## config.mk

```make
export PLATFORM = ihp-sg13g2
export DESIGN_NAME = rally_ctrl
export DESIGN_NICKNAME = d
export VERILOG_FILES = /design/src/rtl/pong_pkg.sv /design/src/rtl/rally_bounce.sv /design/src/rtl/rally_ctrl.sv
export SDC_FILE = /design/constraint.sdc
export NUM_CORES = 1
export LEC_CHECK = 0
export ABC_AREA = 1
export BUFFER_PORTS_ARGS = -buffer_cell sg13g2_buf_1
export CAP_MARGIN = 20
export CORE_AREA = 18 18 110 113
export DETAILED_ROUTE_END_ITERATION = 10
export DIE_AREA = 0 0 128 131
export GPL_ROUTABILITY_DRIVEN = 0
export PLACE_DENSITY = 0.7
export SYNTH_ARGS = -nofsm -noshare
export SYNTH_HDL_FRONTEND = slang
export SYNTH_SLANG_ARGS = --single-unit
```

## constraint.sdc

```tcl
create_clock -name clk -period 2.9 [get_ports clk]
set_clock_uncertainty 0.1 [all_clocks]
set_input_delay 0.145 -clock clk [delete_from_list [all_inputs] [get_ports clk]]
set_output_delay 0.145 -clock clk [all_outputs]
set_load 0.005 [all_outputs]
```

## src/rtl/pong_pkg.sv

```systemverilog
// Shared rally types: FSM states, playfield geometry and theta helpers.
// Theta is a 6-bit angle; 0 points right, 16 down, 32 left, 48 up.
package pong_pkg;

  typedef enum logic [2:0] {
    IDLE,
    SERVE,
    PLAY,
    POINT,
    OVER
  } state_e;

  localparam int THETA_WIDTH = 6;
  localparam int FIELD_W     = 16;
  localparam int FIELD_H     = 8;

  typedef logic [THETA_WIDTH-1:0] theta_t;

  localparam theta_t DIR_RIGHT = 6'd0;
  localparam theta_t DIR_LEFT  = 6'd32;

  function automatic logic is_right(theta_t t);
    return (t < 6'd16) || (t >= 6'd48);
  endfunction

  function automatic logic is_left(theta_t t);
    return (t >= 6'd17) && (t <= 6'd47);
  endfunction

  function automatic logic is_down(theta_t t);
    return (t >= 6'd1) && (t <= 6'd31);
  endfunction

  function automatic logic is_up(theta_t t);
    return t >= 6'd33;
  endfunction

endpackage

```

## src/rtl/rally_bounce.sv

```systemverilog
// Combinational ball deflection: wall reflection, paddle hit with
// edge steering and angle clamp, plus miss detection.
module rally_bounce
  import pong_pkg::*;
#(
  parameter int PADDLE_H = 3
) (
  input  logic [THETA_WIDTH-1:0] theta_i,
  input  logic [3:0]             ball_x,
  input  logic [3:0]             ball_y,
  input  logic [3:0]             paddle_l,
  input  logic [3:0]             paddle_r,
  output logic [THETA_WIDTH-1:0] theta_o,
  output logic                   hit_o,
  output logic                   miss_l_o,
  output logic                   miss_r_o
);

  theta_t     theta_w;
  theta_t     base;
  theta_t     off;
  theta_t     res;
  logic [4:0] top;
  logic [4:0] bot;
  logic [4:0] y5;
  logic       hit_l;
  logic       hit_r;

  always_comb begin
    theta_w = theta_i;
    if ((ball_y == 4'(FIELD_H - 1) && is_down(theta_i)) ||
        (ball_y == 4'd0 && is_up(theta_i)))
      theta_w = 6'd0 - theta_i;

    hit_l    = (ball_x == 4'd1) && is_left(theta_w);
    hit_r    = (ball_x == 4'(FIELD_W - 2)) && is_right(theta_w);
    miss_l_o = (ball_x == 4'd0) && is_left(theta_w);
    miss_r_o = (ball_x == 4'(FIELD_W - 1)) && is_right(theta_w);

    // 5-bit window so a paddle near row 15 cannot wrap to row 0
    top   = hit_r ? {1'b0, paddle_r} : {1'b0, paddle_l};
    bot   = top + 5'(PADDLE_H - 1);
    y5    = {1'b0, ball_y};
    hit_o = (hit_l || hit_r) && (y5 >= top) && (y5 <= bot);

    // upward steer is +4 on a leftward result, -4 on a rightward one
    base = DIR_LEFT - theta_w;
    off  = 6'd0;
    if (y5 == top)
      off = hit_r ? 6'd4 : 6'd60;
    else if (y5 == bot)
      off = hit_r ? 6'd60 : 6'd4;
    res = base + off;

    theta_o = theta_w;
    if (hit_o) begin
      if (hit_r) begin
        if (res < 6'd20)
          theta_o = 6'd20;
        else if (res > 6'd44)
          theta_o = 6'd44;
        else
          theta_o = res;
      end else begin
        if (res > 6'd12 && res < 6'd32)
          theta_o = 6'd12;
        else if (res >= 6'd32 && res < 6'd52)
          theta_o = 6'd52;
        else
          theta_o = res;
      end
    end
  end

endmodule

```

## src/rtl/rally_ctrl.sv

```systemverilog
// Pong rally controller: serve, play, scoring and game-over sequencing.
// Define RALLY_SPEEDUP_EN to speed the ball up on every paddle hit.
module rally_ctrl
  import pong_pkg::*;
#(
  parameter int PADDLE_H    = 3,
  parameter int SPEED_INIT  = 4,
  parameter int SPEED_MAX   = 15,
  parameter int HOLD_CYCLES = 250,
  parameter int WIN_SCORE   = 9
) (
  input  logic                   clk,
  input  logic                   reset,
  input  logic                   start,
  input  logic [3:0]             ball_x,
  input  logic [3:0]             ball_y,
  input  logic [3:0]             paddle_l,
  input  logic [3:0]             paddle_r,
  output logic [THETA_WIDTH-1:0] theta,
  output logic signed [4:0]      speed,
  output logic                   ball_rst,
  output logic [3:0]             score_l,
  output logic [3:0]             score_r,
  output logic                   game_over
);

  localparam int HOLD_W = (HOLD_CYCLES > 1) ? $clog2(HOLD_CYCLES) : 1;
  localparam logic signed [4:0] SPD_SERVE =
    5'((SPEED_INIT > SPEED_MAX) ? SPEED_MAX : SPEED_INIT);
  localparam logic [3:0] WIN = 4'(WIN_SCORE);

  state_e            state_q, state_d;
  theta_t            theta_q, theta_d;
  theta_t            serve_q, serve_d;
  theta_t            bounce_theta;
  logic signed [4:0] speed_q, speed_d;
  logic              ball_rst_q, ball_rst_d;
  logic              over_q, over_d;
  logic [3:0]        score_l_q, score_l_d;
  logic [3:0]        score_r_q, score_r_d;
  logic [HOLD_W-1:0] hold_q, hold_d;
  logic              hit;
  logic              miss_l;
  logic              miss_r;

  rally_bounce #(
    .PADDLE_H(PADDLE_H)
  ) u_bounce (
    .theta_i (theta_q),
    .ball_x  (ball_x),
    .ball_y  (ball_y),
    .paddle_l(paddle_l),
    .paddle_r(paddle_r),
    .theta_o (bounce_theta),
    .hit_o   (hit),
    .miss_l_o(miss_l),
    .miss_r_o(miss_r)
  );

  always_comb begin
    state_d    = state_q;
    theta_d    = theta_q;
    serve_d    = serve_q;
    speed_d    = speed_q;
    ball_rst_d = ball_rst_q;
    over_d     = over_q;
    score_l_d  = score_l_q;
    score_r_d  = score_r_q;
    hold_d     = hold_q;

    unique case (state_q)
      IDLE: begin
        speed_d    = '0;
        ball_rst_d = 1'b1;
        if (start) begin
          state_d = SERVE;
          theta_d = serve_q;
          speed_d = SPD_SERVE;
        end
      end
      SERVE: begin
        state_d    = PLAY;
        ball_rst_d = 1'b0;
      end
      PLAY: begin
        theta_d = bounce_theta;
        if (miss_l || miss_r) begin
          state_d = POINT;
          speed_d = '0;
          hold_d  = '0;
          if (miss_l) begin
            if (score_r_q < WIN)
              score_r_d = score_r_q + 4'd1;
            serve_d = DIR_LEFT;
          end else begin
            if (score_l_q < WIN)
              score_l_d = score_l_q + 4'd1;
            serve_d = DIR_RIGHT;
          end
        end
`ifdef RALLY_SPEEDUP_EN
        else if (hit && (speed_q < 5'(SPEED_MAX)))
          speed_d = speed_q + 5'sd1;
`endif
      end
      POINT: begin
        speed_d = '0;
        if (hold_q == HOLD_W'(HOLD_CYCLES - 1)) begin
          hold_d     = '0;
          ball_rst_d = 1'b1;
          if (score_l_q == WIN || score_r_q == WIN) begin
            state_d = OVER;
            over_d  = 1'b1;
          end else begin
            state_d = SERVE;
            theta_d = serve_q;
            speed_d = SPD_SERVE;
          end
        end else begin
          hold_d = hold_q + HOLD_W'(1);
        end
      end
      OVER: begin
        speed_d = '0;
        over_d  = 1'b1;
        if (start) begin
          state_d    = SERVE;
          over_d     = 1'b0;
          score_l_d  = '0;
          score_r_d  = '0;
          theta_d    = serve_q;
          speed_d    = SPD_SERVE;
          ball_rst_d = 1'b1;
        end
      end
      default: state_d = IDLE;
    endcase
  end

  always_ff @(posedge clk) begin
    if (reset) begin
      state_q    <= IDLE;
      theta_q    <= '0;
      serve_q    <= DIR_RIGHT;
      speed_q    <= '0;
      ball_rst_q <= 1'b1;
      over_q     <= 1'b0;
      score_l_q  <= '0;
      score_r_q  <= '0;
      hold_q     <= '0;
    end else begin
      state_q    <= state_d;
      theta_q    <= theta_d;
      serve_q    <= serve_d;
      speed_q    <= speed_d;
      ball_rst_q <= ball_rst_d;
      over_q     <= over_d;
      score_l_q  <= score_l_d;
      score_r_q  <= score_r_d;
      hold_q     <= hold_d;
    end
  end

  assign theta     = theta_q;
  assign speed     = speed_q;
  assign ball_rst  = ball_rst_q;
  assign score_l   = score_l_q;
  assign score_r   = score_r_q;
  assign game_over = over_q;

endmodule

```

==> summary.md, run 1 <==
| Metric | Value |
|---|---|
| Status | `finished clean` |
| Dpl cells | `414` |
| Max-cap violations | `0` |
| CTS tree | `built` |
| PD cells | `215 nW/um^2` |
| CTS hold repair buffers | `0` |
| Worst IR Drop VDD | `about 2.3 mV` |
| WL per Instance | `18.4 um` |
| CP endpoint kind | `flop` |
| Synthesized flop and latch total | `28` |
| Final period utilization | `99.1%` |
| First drt pass iteration count | `4` |
| Total CTS buffers | `5` |
| Area grow syn2layout | `21.2%` |
| Min Clock Period, post-route | `2.87 ns` |
| CP max stage delay | `between 0.2 and 0.25 ns` |
| Worst-margin pin slew | `0.281 ns` |
| CP arrival | `2.84 ns` |
| Max H-tree Level | `2` |
| Largest net degree at the start of global routing | `9` |
| Initial Util | `49.0%` |
| Sequential fraction of the synthesis area | `33.6%` |
| Simple logic cell fraction of the synthesized area | `~44%` |
| Core ar. | `between 8000 and 9000 um^2` |
| DP Area | `4540 um^2` |
| # port buffers | `34` |
| Via Count | `approximately 2400` |
| P_leak | `220 nW` |
| Worst Path Max Fanout | `5` |
| Detailed-route DRC error count | `0` |
| Tap cells | `0` |
| XOR/XNOR Fraction of Synth Area | `around 1.8%` |
| Hpwl dp | `6400 um` |
| Antenna Cells | `0` |
| Most frequent cell on the critical path | `nand2_2` |
| CP Launch Type | `flop` |
| Num ports | `40` |
| Final setup fails | `0` |
| Max Fclk | `0.348 GHz` |
| Clk Latency, worst-skew pair | `0.19 ns` |
| Synth Cell Area | `4080 um^2` |
| Routed WL | `8240 um` |
| Total congestion overflow | `0` |
| Clk sinks | `28` |
| Setup repair after global routing missed its margin | `true` |
| Yosys warnings | `1` |
| Critical path class | `flop to flop` |
| Num rows | `24` |
| Slew Limit Fails | `0` |
| Hold Vio Cnt, Final | `0` |
| Fillers | `513` |
| Max-fanout violation count | `0` |
| Mapped Cells | `348` |
| Dpl ws | `-0.0328 ns` |
| Die X-Extent | `128 um` |
| Total GRT Usage | `6.44%` |
| Antenna violations before repair | `0` |
| Tightest Hold Check Type | `primary input to flop` |
| Initial DRC Count | `111` |
| Post-synthesis compound-gate area fraction | `11.3%` |
| Die area | `16800 um^2` |
| Filler-free cell count of the finished design | `447` |
| Die height | `131 um` |
| Synth cell types | `30` |
| Main synth FF type | `dfrbpq_1` |
| Mux cell area share after synthesis | `0%` |
| Fin area | `4940 um^2` |
| Worst slew margin | `around 90%` |
| Syn avg cell area | `11.7 um^2` |
| CTS root buffer | `buf_4` |
| Number of global-route vias before repair | `approximately 2200` |
| Clock-pin slew on the worst setup and hold paths | `0.05 ns` |
| Share of cells above drive strength 1 | `15.4%` |
| Final Power | `1.06 mW` |
| Worst path required time | `2.87 ns` |
| Post-route ant nets | `0` |
| Worst path slowest cell | `dfrbpq_2` |
| Final WS setup | `between 0.02 and 0.03 ns` |
| Largest family of logic cells by synthesized area | `simple AND/OR/NAND/NOR gates` |
| CTS Buffer Depth | `2` |
| Routed vias/inst | `5.32` |
| First-pass GRT wire length | `12700 um` |
| Final Net Count | `468` |
==> cells by family (layout without fill, tap and decap cells) <==
family / after synthesis / after routing
simple gates: 206 / 206
buf+inv: 60 / 128
compound gates: 47 / 47
flops: 28 / 28
xor+xnor: 5 / 5
other cells: 2 / 33
==> power by group <==
part,internal (mW),switching [mW]
registers,0.563,0.0171
logic,0.127,0.218
clock network,0.0638,0.0749
==> layout make-up <==
cell class,instances,area [um^2],share of cell area (%)
inverter,52,307,6.20
clock buffer,5,72.6,1.47
sequential,28,1370,27.8
multi-input combinational,258,2410,48.7
tie,33,240,4.84
timing repair buffer,71,544,11.0
==> per-stage QoR <==
stage / hold WS (ns) / setup TNS (ns) / util [%]
after floorplan: 0.163 / 0 / -
after global placement: 0.183 / 0 / 54.6
after detailed placement: 0.187 / -0.0631 / 54.6
after CTS: 0.0304 / 0 / 55.7
after global routing: 0.0223 / -0.995 / 59.4
final: 0.0360 / 0 / 59.4
==> synthesized netlist by cell type (all sizes together) (2+ instances only) <==
cell type / count / area [um^2]
xnor2: 5 / 72.6
nor2b: 7 / 70.8
nand2: 88 / 704
buf: 8 / 74.4
nand4: 4 / 43.5
nor2: 33 / 250
nand3: 40 / 363
inv: 52 / 296
nand3b: 2 / 25.4
nor3: 17 / 169
a21oi: 27 / 261
and3: 6 / 76.2
dfrbpq: 28 / 1370
a221oi: 2 / 29.0
o21ai: 16 / 145
nand2b: 8 / 78.0
==> registers in the layout, summed over array words and instances (netlist names) <==
signal and flops:
ball_rst 1, game_over 1, hold_q 8, score_l 4
score_r 4, serve_q 1, speed 1, state_q 3
theta 5
==> critical path: cells and delay by family (launching register included) <==
family | cells | cell delay [ns]
flops | 1 | 0.23
simple gates | 23 | 1.78
buf+inv | 4 | 0.29
compound gates | 3 | 0.34
==> metal layers <==
layer   GRT usage [%]  routed length, um  part of all wire [%]
Metal5              0                  0                     0
Metal2           17.4               4840                    59
Metal4          0.192                316                   3.8
Metal3           9.06               3090                    37
==> worst paths after layout <==
kind	start	to	slack [ns]	cells after the start
setup / recovery	theta[5]	theta[2]	0.03	30
hold / removal	reset	serve_q[5]	0.04	2
setup reg to reg	theta[5]	theta[2]	0.03	30
hold reg to reg	hold_q[7]	hold_q[7]	0.20	1
==> timing repair <==
| action | 4_1_cts | 5_1_grt |
|---|---|---|
| endpoints found under the setup margin | 3 | 7 |
| resized for setup | 1 | 27 |
| setup buffers | 2 | 26 |
| pin swaps | 0 | 24 |
==> cell usage in the layout, fill, tap and decap left out, drive strengths merged <==
master,n
tielo,5
nor3,17
and3,6
tiehi,28
nand2b,8
inv,52
xnor2,5
a21o,1
nand3,40
nand2,88
nand3b,2
a221oi,2
dfrbpq,28
nor2b,7
buf,76
nand4,4
nor2,33
a21oi,27
o21ai,16
a22oi,1
nor4,1
Power figures use the tool's default switching activity.
==> run 2: changes to the inputs <==
- ABC_AREA: 1 -> 0
- CORE_AREA: 18 18 110 113 -> 18 18 121 124
- DIE_AREA: 0 0 128 131 -> 0 0 139 142
- clock period: 2.9 -> 3.3 ns (I/O delays scaled with it)
==> summary.md, run 2 <==
| Metric | Value |
|---|---|
| Status | `finished clean` |
| Reg-to-Reg Start | `theta[4]` |
| Tap cells | `0 (unchanged)` |
| Fillers | `643 (+25%)` |
| Slew Limit Fails | `0 (unchanged)` |
| Syn avg cell area | `12.7 um^2 (+8.0%)` |
| Area grow syn2layout | `4.67%` |
| Post-synth top area share | `26.4% (-7.3 points)` |
| CP Launch Type | `flop` |
| PD cells | `137 nW/um^2 (-37%)` |
| Setup_tns | `0 ns (unchanged)` |
| Core ar. | `10500 um^2 (+26%)` |
| Hold Crit Start | `start` |
| Die height | `142 um (+8.4%)` |
| Routed WL | `9930 um (+21%)` |
| Hold Vio Cnt, Final | `0 (unchanged)` |
| Max-fanout violation count | `0 (unchanged)` |
| Footprint of the multi-input gates | `3340 um^2 (+39%)` |
| Max Fclk | `0.355 GHz (+2.0%)` |
| Critical path class | `flop to flop` |
| First-pass GRT wire length | `16700 um (+31%)` |
| CTS Buffer Depth | `2 (unchanged)` |
| Synth cell types | `39 (+30%)` |
| Hpwl dp | `8000 um (+25%)` |
| Worst IR Drop VDD | `1.40 mV (-40%)` |
| Hold EP | `speed[2]` |
| Num ports | `40 (unchanged)` |
| Initial DRC Count | `168 (+51%)` |
| P_leak | `327 nW (+49%)` |
| Total CTS buffers | `5 (unchanged)` |
| CP endpoint kind | `flop` |
| Setup repair after global routing missed its margin | `false` |
| Main synth FF type | `dfrbpq_1` |
| Synth Cell Area | `5200 um^2 (+28%)` |
| Routed vias/inst | `6.34 (+19%)` |
| Share of cells above drive strength 1 | `4.17% (-11 points)` |
| Die X-Extent | `139 um (+8.6%)` |
| Final Net Count | `477 (+1.9%)` |
| Via Count | `2889 (+22%)` |
| Clk sinks | `28 (unchanged)` |
| Synthesized flop and latch total | `28 (unchanged)` |
| Synth area leaders | `dfrbpq_1, o21ai_1, nor2_1` |
| Clk Latency, worst-skew pair | `0.19 ns (about the same)` |
| # port buffers | `34 (unchanged)` |
| Top cells by count, synth | `nor2_1, nand2_1, o21ai_1` |
| Number of global-route vias before repair | `2882 (+31%)` |
| Max reg flops | `8 (unchanged)` |
| R2R Setup Slk | `0.48 ns (+0.46 ns)` |
| Antenna violations before repair | `0 (unchanged)` |
| Largest net degree at the start of global routing | `9 (unchanged)` |
| Biggest register | `hold_q` |
| Worst slew margin | `84.8% (-4.1 points)` |
| Yosys warnings | `1 (unchanged)` |
| WL per Instance | `21.8 um (+18%)` |
| Reg2reg path depth | `14 (-53%)` |
| Post-CTS sizing | `0 (-1)` |
| CTS root buffer | `buf_4` |
| Post-route ant nets | `0 (unchanged)` |
| CP arrival | `2.80 ns (-0.04 ns)` |
| WHS Path Cells | `3 (+1)` |
| Critical R2R Capture | `theta[2]` |
| Clock-pin slew on the worst setup and hold paths | `0.05 ns (about the same)` |
| Antenna Cells | `0 (unchanged)` |
| Worst-margin pin slew | `0.382 ns (+0.102 ns)` |
| Tightest Hold Check Type | `primary input to flop` |
| Total congestion overflow | `0 (unchanged)` |
| Min Clock Period, post-route | `2.82 ns (-0.0553 ns)` |
| Synth area leader | `dfrbpq_1` |
| Total GRT Usage | `7.10% (+0.65 points)` |
| Detailed-route DRC error count | `0 (unchanged)` |
| Worst path required time | `3.28 ns (+0.41 ns)` |
| Num rows | `27 (+13%)` |
| CTS tree | `built` |
| Register Area | `1370 um^2 (-0.13%)` |
| Final period utilization | `85.4% (-14 points)` |
| Most common cell after layout, fill and taps aside | `buf_1` |
| Max-cap violations | `0 (unchanged)` |
| Setup bufs post-CTS | `0 (-2)` |
| First drt pass iteration count | `4 (unchanged)` |
| Sequential fraction of the synthesis area | `26.4% (-7.3 points)` |
| Initial Util | `49.6% (+0.58 points)` |
| Mapped Cells | `411 (+18%)` |
| Worst Path Max Fanout | `8 (+3)` |
| Max H-tree Level | `2 (unchanged)` |
| CTS hold repair buffers | `0 (unchanged)` |
| Most frequent cells in the layout | `buf_1, nor2_1, nand2_1` |
| Final setup fails | `0 (unchanged)` |
| Die area | `19700 um^2 (+18%)` |
| Fin area | `5450 um^2 (+10%)` |
| DP Area | `5370 um^2 (+18%)` |
| Most numerous cell in the Yosys netlist | `nor2_1` |
==> run 2: changes by cell type after synthesis, moves of 14 or more <==
cell / change
nand2_2: -18
inv_1: -28
buf_1: +14
nand2_1: -33
o21ai_1: +19
==> run 2: cells by family (layout without fill, tap and decap cells) <==
group           Yosys count  in the layout  share of synthesized area [%]
flops                    28             28                           26.4
other cells               2             33                          0.279
compound gates           95             95                           19.2
simple gates            195            195                           33.9
buf+inv                  54             68                           9.17
xor+xnor                 28             28                           7.81
mux                       9              9                           3.17
==> run 2: worst max-delay path by stage <==
stage	start	end	slack (ns)	depth (start not counted)
finish	theta[4]	theta[2]	0.48	14
floorplan	theta[2]	theta[2]	1.05	17
global route	theta[4]	theta[3]	0.24	14
detailed placement	ball_y[3]	theta[2]	0.48	15
global placement	ball_y[3]	theta[2]	0.62	15
CTS	theta[4]	theta[2]	0.55	14
==> run 2: cell type report <==
class	instances	share of cell area (%)
Clock buffer	5	1.33
Inverter	19	1.90
Multi-Input combinational cell	327	61.3
Sequential cell	28	25.2
Tie cell	33	4.40
Timing Repair Buffer	44	5.86
==> run 2: worst max-delay path, cell delays in order, from the launching register on <==
cell and delay (ns):
dfrbpq_1 0.28, nand2b_1 0.15, nand4_1 0.19, a21o_1 0.19, buf_1 0.14, nand3_1 0.07, nand3b_1 0.23, a221oi_1 0.40
or3_1 0.21, a21o_1 0.11, nand4_1 0.14, mux2_2 0.20, o21ai_1 0.06, a221oi_1 0.14, o21ai_1 0.08
==> run 2: power breakdown <==
group | internal, mW | switching (mW) | total (mW)
Clock | 0.0561 | 0.0676 | 0.124
Sequential | 0.469 | 0.00751 | 0.477
Combinational | 0.0512 | 0.0921 | 0.143
==> run 2: metrics by stage <==
stage	worst slack, ns	hold WS [ns]	total power [mW]	cells	util, %
after floorplan	1.05	0.169	0.601	442	-
after global placement	0.623	0.174	0.623	451	51.2
after detailed placement	0.484	0.175	0.623	451	51.2
after CTS	0.552	0.116	0.748	456	51.9
after global routing	0.240	0.117	0.780	456	51.9
final	0.483	0.123	0.744	456	51.9
==> run 2: per-layer routing <==
metal   vias up  wire length, um  GRT usage (%)  share of wire (%)
Metal1     1508                -              -                  -
Metal2     1284             5380           19.7                 54
Metal3       97             4050           10.0                 41
Metal4        0              499              0                5.0
Metal5        -                0              0                  0
